### src/rtl/fetch_unit_if.sv
// Fetch-stage bus bundle: instruction memory req/ack port plus the decode valid/ready port.
// The master modport is the fetch unit; the slave modport is its environment (imem + decode).
interface fetch_unit_if #(
  parameter int CNT_W = 32
);
  logic             imem_req;
  logic [31:0]      imem_addr;
  logic             imem_ack;
  logic [31:0]      imem_rdata;
  logic             id_valid;
  logic             id_ready;
  logic [31:0]      id_inst;
  logic [31:0]      id_pc;
  logic [1:0]       npc_sel;
  logic             br_eq;
  logic [CNT_W-1:0] fetch_cnt;
  logic [CNT_W-1:0] wait_cnt;

  modport master (
    output imem_req, imem_addr,
    input  imem_ack, imem_rdata,
    output id_valid, id_inst, id_pc,
    input  id_ready, npc_sel, br_eq,
    output fetch_cnt, wait_cnt
  );

  modport slave (
    input  imem_req, imem_addr,
    output imem_ack, imem_rdata,
    input  id_valid, id_inst, id_pc,
    output id_ready, npc_sel, br_eq,
    input  fetch_cnt, wait_cnt
  );
endinterface

### src/rtl/fetch_unit.sv
// Non-pipelined instruction fetch: one imem word per req/ack, held for decode until accepted,
// then the next PC is formed from decode's npc_sel and the branch compare.
module fetch_unit #(
  parameter logic [31:0] RESET_PC = 32'hBFC0_0000,
  parameter int          CNT_W    = 32
) (
  input  logic          clk,
  input  logic          resetn,
  fetch_unit_if.master  bus
);

  typedef enum logic [1:0] {
    S_IDLE = 2'd0,
    S_REQ  = 2'd1,
    S_HOLD = 2'd2
  } state_e;

  localparam logic [1:0] SEL_SEQ  = 2'b00;
  localparam logic [1:0] SEL_JUMP = 2'b01;
  localparam logic [1:0] SEL_BR   = 2'b10;

  state_e           state_q, state_d;
  logic [31:0]      pc_q, pc_d;
  logic [31:0]      inst_q, inst_d;
  logic [CNT_W-1:0] fetch_cnt_q, fetch_cnt_d;
  logic [CNT_W-1:0] wait_cnt_q, wait_cnt_d;

  logic             ack_hit;
  logic             accept;
  logic [31:0]      pc4;
  logic [31:0]      jmp_tgt;
  logic [31:0]      br_off;
  logic [31:0]      npc;

  assign ack_hit = (state_q == S_REQ)  && bus.imem_ack;
  assign accept  = (state_q == S_HOLD) && bus.id_ready;

  // Next-PC datapath; everything wraps mod 2^32 by plain 32-bit arithmetic.
  assign pc4     = pc_q + 32'd4;
  assign jmp_tgt = {pc4[31:28], inst_q[25:0], 2'b00};
  assign br_off  = {{14{inst_q[15]}}, inst_q[15:0], 2'b00};

  always_comb begin
    npc = pc4;
    case (bus.npc_sel)
      SEL_SEQ:  npc = pc4;
      SEL_JUMP: npc = jmp_tgt;
      SEL_BR:   npc = bus.br_eq ? (pc4 + br_off) : pc4;
      default:  npc = pc4;
    endcase
  end

  // State register
  always_ff @(posedge clk or negedge resetn) begin
    if (!resetn) begin
      state_q     <= S_IDLE;
      pc_q        <= RESET_PC;
      inst_q      <= '0;
      fetch_cnt_q <= '0;
      wait_cnt_q  <= '0;
    end else begin
      state_q     <= state_d;
      pc_q        <= pc_d;
      inst_q      <= inst_d;
      fetch_cnt_q <= fetch_cnt_d;
      wait_cnt_q  <= wait_cnt_d;
    end
  end

  // Next-state and datapath update
  always_comb begin
    state_d     = state_q;
    pc_d        = pc_q;
    inst_d      = inst_q;
    fetch_cnt_d = fetch_cnt_q;
    wait_cnt_d  = wait_cnt_q;
    case (state_q)
      S_IDLE: state_d = S_REQ;
      S_REQ: begin
        if (ack_hit) begin
          inst_d      = bus.imem_rdata;
          fetch_cnt_d = fetch_cnt_q + 1'b1;
          state_d     = S_HOLD;
        end else begin
          wait_cnt_d  = wait_cnt_q + 1'b1;
        end
      end
      S_HOLD: begin
        // npc_sel/br_eq only matter here, in the accept cycle.
        if (accept) begin
          pc_d    = npc;
          state_d = S_REQ;
        end
      end
      default: state_d = S_IDLE;
    endcase
  end

  // Outputs decoded from state; address and held word come straight from registers
  always_comb begin
    bus.imem_req  = (state_q == S_REQ);
    bus.id_valid  = (state_q == S_HOLD);
    bus.imem_addr = pc_q;
    bus.id_pc     = pc_q;
    bus.id_inst   = inst_q;
    bus.fetch_cnt = fetch_cnt_q;
    bus.wait_cnt  = wait_cnt_q;
  end

endmodule
### src/flat_wrapper.sv
// flat-port wrapper written by rule: the top's interface ports become plain ports
module fetch_unit_flat 
#(
  parameter logic [31:0] RESET_PC = 32'hBFC0_0000,
  parameter int          CNT_W    = 32
)
  (clk, resetn, bus_imem_req, bus_imem_addr, bus_imem_ack, bus_imem_rdata, bus_id_valid, bus_id_inst, bus_id_pc, bus_id_ready, bus_npc_sel, bus_br_eq, bus_fetch_cnt, bus_wait_cnt);
  fetch_unit_if #(.CNT_W(CNT_W)) bus_i ();
  input  logic clk;
  input  logic resetn;
  output wire logic [$bits(bus_i.imem_req)-1:0] bus_imem_req;
  output wire logic [$bits(bus_i.imem_addr)-1:0] bus_imem_addr;
  input wire logic [$bits(bus_i.imem_ack)-1:0] bus_imem_ack;
  input wire logic [$bits(bus_i.imem_rdata)-1:0] bus_imem_rdata;
  output wire logic [$bits(bus_i.id_valid)-1:0] bus_id_valid;
  output wire logic [$bits(bus_i.id_inst)-1:0] bus_id_inst;
  output wire logic [$bits(bus_i.id_pc)-1:0] bus_id_pc;
  input wire logic [$bits(bus_i.id_ready)-1:0] bus_id_ready;
  input wire logic [$bits(bus_i.npc_sel)-1:0] bus_npc_sel;
  input wire logic [$bits(bus_i.br_eq)-1:0] bus_br_eq;
  output wire logic [$bits(bus_i.fetch_cnt)-1:0] bus_fetch_cnt;
  output wire logic [$bits(bus_i.wait_cnt)-1:0] bus_wait_cnt;
  assign bus_imem_req = bus_i.imem_req;
  assign bus_imem_addr = bus_i.imem_addr;
  assign bus_i.imem_ack = bus_imem_ack;
  assign bus_i.imem_rdata = bus_imem_rdata;
  assign bus_id_valid = bus_i.id_valid;
  assign bus_id_inst = bus_i.id_inst;
  assign bus_id_pc = bus_i.id_pc;
  assign bus_i.id_ready = bus_id_ready;
  assign bus_i.npc_sel = bus_npc_sel;
  assign bus_i.br_eq = bus_br_eq;
  assign bus_fetch_cnt = bus_i.fetch_cnt;
  assign bus_wait_cnt = bus_i.wait_cnt;
  fetch_unit #(.RESET_PC(RESET_PC), .CNT_W(CNT_W)) u_core (.clk(clk), .resetn(resetn), .bus(bus_i));
endmodule
### config.mk
export PLATFORM = asap7
export DESIGN_NAME = fetch_unit_flat
export DESIGN_NICKNAME = d
export VERILOG_FILES = /design/src/rtl/fetch_unit_if.sv /design/src/rtl/fetch_unit.sv /design/src/flat_wrapper.sv
export SDC_FILE = /design/constraint.sdc
export NUM_CORES = 1
export LEC_CHECK = 0
export ABC_AREA = 0
export BUFFER_PORTS_ARGS = -buffer_cell BUFx2_ASAP7_75t_R
export CORE_ASPECT_RATIO = 0.8
export CORE_MARGIN = 1.5
export CORE_UTILIZATION = 55
export CORNER = BC
export CTS_CLUSTER_SIZE = 14
export DETAILED_ROUTE_END_ITERATION = 7
export PLACE_DENSITY_LB_ADDON = 0.1
export SYNTH_ARGS = -nofsm -noshare
export SYNTH_HDL_FRONTEND = slang
export SYNTH_SLANG_ARGS = --single-unit
export TNS_END_PERCENT = 1
### constraint.sdc
# times in ps, capacitances in fF
create_clock -name clk -period 1210 [get_ports clk]
set_clock_uncertainty 5 [all_clocks]
set_input_delay 242 -clock clk [delete_from_list [all_inputs] [get_ports clk]]
set_output_delay 242 -clock clk [all_outputs]
set_load 2 [all_outputs]
==> results of run 1 <==
[worst min-delay path: stages, from the launching register on]
cell and delay, ps:
DFFASRHQNx1 38, INVx1 10, XNOR2x1 7
[flip-flops by register name (all words and copies together), names as in the netlist]
| register | flops |
|---|---|
| u_core.bus.wait_cnt | 32 |
| u_core.bus.fetch_cnt | 32 |
| u_core.bus.id_pc | 30 |
| u_core.bus.id_inst | 32 |
| u_core.state_q | 2 |
[layer usage]
layer | global-route usage | wire length, µm | share of wire | vias up
M5 | 0.0240 | 111 | 0.029 | 0
M3 | 0.192 | 1610 | 0.42 | 955
M2 | 0.283 | 1510 | 0.40 | 6738
M6 | 0 | 0 | 0 | 0
M7 | 0 | 0 | 0 | -
M1 | - | - | - | 4547
M4 | 0.0534 | 557 | 0.15 | 145
[final cells by class]
class	instances	area, µm²	area share
multi-input cells	842	94.4	0.528
tie cells	132	5.77	0.0323
repair buffers	200	14.7	0.0819
clock buffers	20	3.91	0.0218
flip-flops and latches	128	48.5	0.271
clock inverters	12	1.81	0.0101
inverters	151	6.65	0.0372
well taps	110	3.21	0.0179
[metrics by stage]
stage          power, mW  setup slack (ps)  instances
6_report            1.41               649       1595
2_1_floorplan       1.11               631       1366
5_1_grt             1.46               644       1595
3_3_place_gp        1.23               593       1563
3_5_place_dp        1.23               590       1563
4_1_cts             1.41               654       1595
[cell families (layout without fill, tap and decap cells)]
kind of cell,Yosys count,after routing,synth area share
AOI/OAI and AO/OA,308,308,0.232
xor gates and xnor gates,107,107,0.109
adders and majority gates,6,6,0.00589
buffers and inverters,264,383,0.0976
DFF,128,128,0.306
other,2,132,0.000552
and+or+nand+nor,421,421,0.249
[cells in the final DEF, fill, tap and decap left out, types with 37 or more instances in the layout]
master       instances
INVx1              148
AO21x1              95
DFFASRHQNx1        128
NAND2x1             59
TIEHIx1            128
AND2x2              84
BUFx2              196
AND3x1              37
NOR2x1              38
OR3x1               81
OA21x2              52
XNOR2x2             97
[power breakdown]
group / total [mW] / switching (mW) / internal [mW]
logic: 0.905 / 0.448 / 0.457
registers: 0.330 / 0.102 / 0.228
clock network: 0.176 / 0.0788 / 0.0975
total: 1.41 / 0.629 / 0.782
[worst min path at each step]
| stage | endpoint | slack [ps] | cells after the start |
|---|---|---|---|
| floorplan | u_core.bus.fetch_cnt[31] | 40 | 2 |
| global placement | u_core.bus.fetch_cnt[31] | 37 | 2 |
| detailed placement | u_core.bus.fetch_cnt[31] | 37 | 2 |
| CTS | u_core.bus.fetch_cnt[31] | 37 | 2 |
| global route | u_core.bus.fetch_cnt[31] | 39 | 2 |
| finish | u_core.bus.fetch_cnt[31] | 37 | 2 |
==> impl_metrics.csv, run 1 <==
group,metric,value,unit
layout,drive_above_1_share,0.386,
clock_network,cts_buffer_depth,2,
worst_setup_path,crit_type,"in2reg",
timing,min_period,561,ps
routing,post_drt_wl_per_cell,2.38,µm
timing,holdWs,37.2,ps
clock_network,htreeDepth,4,
worst_setup_path,max_stage_delay,44,ps
worst_setup_path,cpMostUsedCell,"OR3x1",
worst_setup_path,crit_path_end_kind,"flip-flop",
worst_setup_path,cp-startpoint,"bus_imem_ack",
floorplan,start_util,0.563,
worst_setup_path,path_delay_family,"simple AND/OR/NAND/NOR gates",
synthesis,yosys-top-cells-count,"148 x INVx1, 128 x DFFASRHQNx1, 105 x BUFx2, 97 x XNOR2x2, 95 x AO21x1",
floorplan,die_x,22.0,µm
grt,grt_pass1_wl,5750,µm
floorplan,ios,201,
grt,first_global_vias,10600,
synthesis,yosys_warnings,1,
routing,drc,0,
power,peakVddDrop,2.35,mV
grt,grt_max_degree,76,
floorplan,die_h,18.2,µm
placement,portBuffers,196,
min_path,hold_path.class,"reg2reg",
worst_setup_path,rr_startpoint,"u_core.bus.id_pc[5]",
clock_network,post-cts-setup-buffers,0,
power,power_density,7890,nW/µm²
worst_setup_path,worstPathRequired,1251,ps
timing,rsz0062_at_grt,"false",
clock_network,cts-root-buf,"BUFx4",
min_path,min_from,"u_core.bus.fetch_cnt[31]",
synthesis,synth_area,159,µm²
synthesis,synth_cell_types,48,
timing,relSlewSlack,0.288,
layout,num-nets-final,1513,
clock_network,cts_sinks,128,
synthesis,async_flop_share,1.00,
worst_setup_path,reg2reg_depth,11,
synthesis,synth_top_cell_by_area,"DFFASRHQNx1",
worst_setup_path,worst_setup_path_start_kind,"input pin",
timing,finalSetupTns,0,ps
run_status,outcome,"completed",
timing,slew_viol_final,0,
clock_network,clock_latency,65,ps
layout,area_growth,12.9,%
layout,final_util,0.636,
synthesis,synth_seq_cells,128,
worst_setup_path,path_depth,12,
synthesis,synthCells,1236,
power,p_leak,99.1,nW
placement,gp_congestion,0.592,
clock_network,hold_buffers,0,
synthesis,synth_top_area_share,0.306,
routing,vias_per_cell,7.76,
worst_setup_path,r2r_setup_slack,681,ps
routing,wl,3790,µm
synthesis,synth.area.top_cells,"DFFASRHQNx1 31%, XNOR2x2 9.8%, AO21x1 5.2%, BUFx2 4.8%, AND2x2 4.6%",
worst_setup_path,cpMaxStageDelayCell,"OR5x1",
timing,final-setup-viol-count,0,
floorplan,coreArea,281,µm²
synthesis,syn_avg_cell_area,0.128,µm²
placement,dp_hpwl,2850,µm
run,maxCapViolCount,0,
layout,diodes,0,
clock_network,post_cts_resized,0,
floorplan,die-area,400,µm²
timing,fin_crit_sh,0.463,
worst_setup_path,crit_fanout,8,
clock_network,cts_tree,"built",
worst_setup_path,r2r-end,"u_core.bus.id_pc[31]",
clock_network,cts_buffers,17,
worst_setup_path,worst-path-buf-inv,2,
worst_setup_path,endpoint,"u_core.bus.fetch_cnt[31]",
grt,globalRouteOverflowTotal,0,
grt,grt_usage,0.112,
synthesis,synth_ff_type,"DFFASRHQNx1",
routing,first_iter_violations,392,
timing,hold_viol_final,0,
routing,num_vias,12400,
layout,fillers,1550,
worst_setup_path,worstPathCellList,"BUFx2 > INVx2 > OR5x1 > OR3x1 > OR3x1 > OR3x1 > OR3x1 > OR3x1 > OR4x1 > OR4x1 > OR3x1 > XNOR2x1",
timing,fmax,1780,MHz
synthesis,synth-seq-area-share,0.306,
clock_network,cts.clk_slew.worst_paths,13,ps
placement,place_area,173,µm²
routing,drtAntennaViolNets,0,
routing,first_pass_iters,4,
worst_setup_path,worstPathArrival,602,ps
synthesis,synth_most_common_cell,"INVx1",
layout,final_area,179,µm²
floorplan,std_cell_rows,55,
timing,tightest_slew,228,ps
No activity file was read; power rests on OpenSTA's default activity.
==> inputs of run 2 (changes only) <==
- clock period: 1210 -> 560 ps (I/O delays scaled with it)
==> impl_metrics.csv, run 2 (synthesized netlist as in run 1, its figures left out) <==
group,metric,value,unit
placement,dp_hpwl,2900,µm
worst_setup_path,crit_path_end_kind,"flip-flop",
timing,hold_viol_final,0,
floorplan,die_h,18.2,µm
routing,vias_per_cell,7.78,
clock_network,hold_buffers,0,
worst_setup_path,crit_type,"reg2reg",
layout,final_util,0.640,
clock_network,cts-root-buf,"BUFx4",
worst_setup_path,worstPathCellList,"XNOR2x2 > FAx1 > INVx1 > FAx1 > INVx1 > OA211x2 > AO21x1 > AO221x1 > OAI21x1 > AO21x1 > AO31x2 > AOI21x1 > OAI21x1 > OR5x1 > AND5x1",
power,power_density,16900,nW/µm²
clock_network,cts_buffers,17,
grt,grt_pass1_wl,5890,µm
floorplan,die-area,400,µm²
run_status,outcome,"completed",
clock_network,clock_latency,65,ps
worst_setup_path,worst_setup_path_start_kind,"flip-flop",
worst_setup_path,worstPathArrival,512,ps
grt,first_global_vias,10800,
clock_network,cts.clk_slew.worst_paths,14,ps
worst_setup_path,worstPathRequired,604,ps
run,maxCapViolCount,0,
placement,gp_congestion,0.614,
layout,num-nets-final,1519,
grt,globalRouteOverflowTotal,0,
floorplan,ios,201,
routing,first_iter_violations,282,
power,peakVddDrop,4.90,mV
clock_network,cts_tree,"built",
power,finalPower,3.05,mW
clock_network,post-cts-setup-buffers,0,
placement,portBuffers,196,
timing,tightest_slew,182,ps
timing,finalSetupTns,0,ps
clock_network,htreeDepth,4,
floorplan,coreArea,281,µm²
clock_network,cts_sinks,128,
timing,slew_viol_final,0,
min_path,hold_path.class,"reg2reg",
routing,drc,0,
timing,worst_slack,92.4,ps
worst_setup_path,crit_fanout,9,
power,p_leak,100,nW
routing,num_vias,12500,
clock_network,cts_buffer_depth,2,
routing,drtAntennaViolNets,0,
placement,place_area,174,µm²
placement,pre_cts_slack,70.9,ps
worst_setup_path,worst-path-buf-inv,2,
layout,drive_above_1_share,0.388,
floorplan,start_util,0.563,
worst_setup_path,max_stage_delay,66,ps
grt,grt_max_degree,85,
timing,min_period,468,ps
timing,final-setup-viol-count,0,
floorplan,die_x,22.0,µm
layout,diodes,0,
timing,relSlewSlack,0.431,
worst_setup_path,path_delay_family,"compound AO/OA/AOI/OAI gates",
timing,fin_crit_sh,0.835,
floorplan,std_cell_rows,55,
routing,post_drt_wl_per_cell,2.41,µm
layout,final_common_cell,"BUFx2",
layout,area_growth,13.7,%
grt,grt_usage,0.115,
routing,wl,3870,µm
layout,final_area,180,µm²
layout,mostFrequentLayoutCells,"195 x BUFx2, 148 x INVx1, 128 x DFFASRHQNx1, 128 x TIEHIx1, 97 x XNOR2x2",
routing,first_pass_iters,4,
timing,rsz0062_at_grt,"false",
clock_network,post_cts_resized,0,
worst_setup_path,cpMaxStageDelayCell,"DFFASRHQNx1",
timing,fmax,2140,MHz
-- run 2: layout make-up --
cell class                      count  area [µm²]
Clock inverter                     14        2.49
Clock buffer                       18        3.60
Tie cell                          132        5.77
Inverter                          151        6.65
Multi-Input combinational cell    842        94.4
Timing Repair Buffer              206        15.5
Fill cell                        1642         101
Sequential cell                   128        48.5
Tap cell                          110        3.21
-- run 2: worst register-to-register path: cells and delay by family, from the launching register on --
kind | cells | stage delay (ps)
adders and majority gates | 2 | 62
AOI/OAI and AO/OA | 8 | 187
xor gates and xnor gates | 1 | 39
DFF | 1 | 66
and+or+nand+nor | 2 | 48
buffers and inverters | 2 | 47
-- run 2: per-stage QoR --
stage                     hold WS, ps  cells
after floorplan                  40.2   1366
after global placement           36.9   1568
after detailed placement         36.9   1568
after CTS                        37.2   1600
after global routing             38.5   1601
final                            36.9   1601
-- run 2: final timing paths --
path	startpoint	endpoint	slack, ps	depth (start not counted)
worst max-delay path	u_core.bus.id_pc[2]	u_core.bus.id_pc[31]	92	15
worst min-delay path	u_core.bus.fetch_cnt[31]	u_core.bus.fetch_cnt[31]	37	2
worst max register to register	u_core.bus.id_pc[2]	u_core.bus.id_pc[31]	92	15
worst min register to register	u_core.bus.fetch_cnt[31]	u_core.bus.fetch_cnt[31]	37	2
max in group asynchronous	resetn	u_core.bus.id_pc[22]	393	2
min in group asynchronous	resetn	u_core.bus.fetch_cnt[13]	47	1
-- run 2: power by group --
group	leakage (nW)	total (mW)	internal (mW)	switching, mW
combinational	80.4	1.96	0.990	0.971
sequential	15.2	0.714	0.492	0.222
clock	4.58	0.378	0.201	0.177
total	100	3.05	1.68	1.37
-- run 2: per-layer routing --
layer	vias up	global-route usage	wire length, µm
M1	4561	-	-
M2	6785	0.282	1480
M3	960	0.204	1680
M4	148	0.0594	599
M5	2	0.0217	98
M6	0	0	0
M7	-	0	0
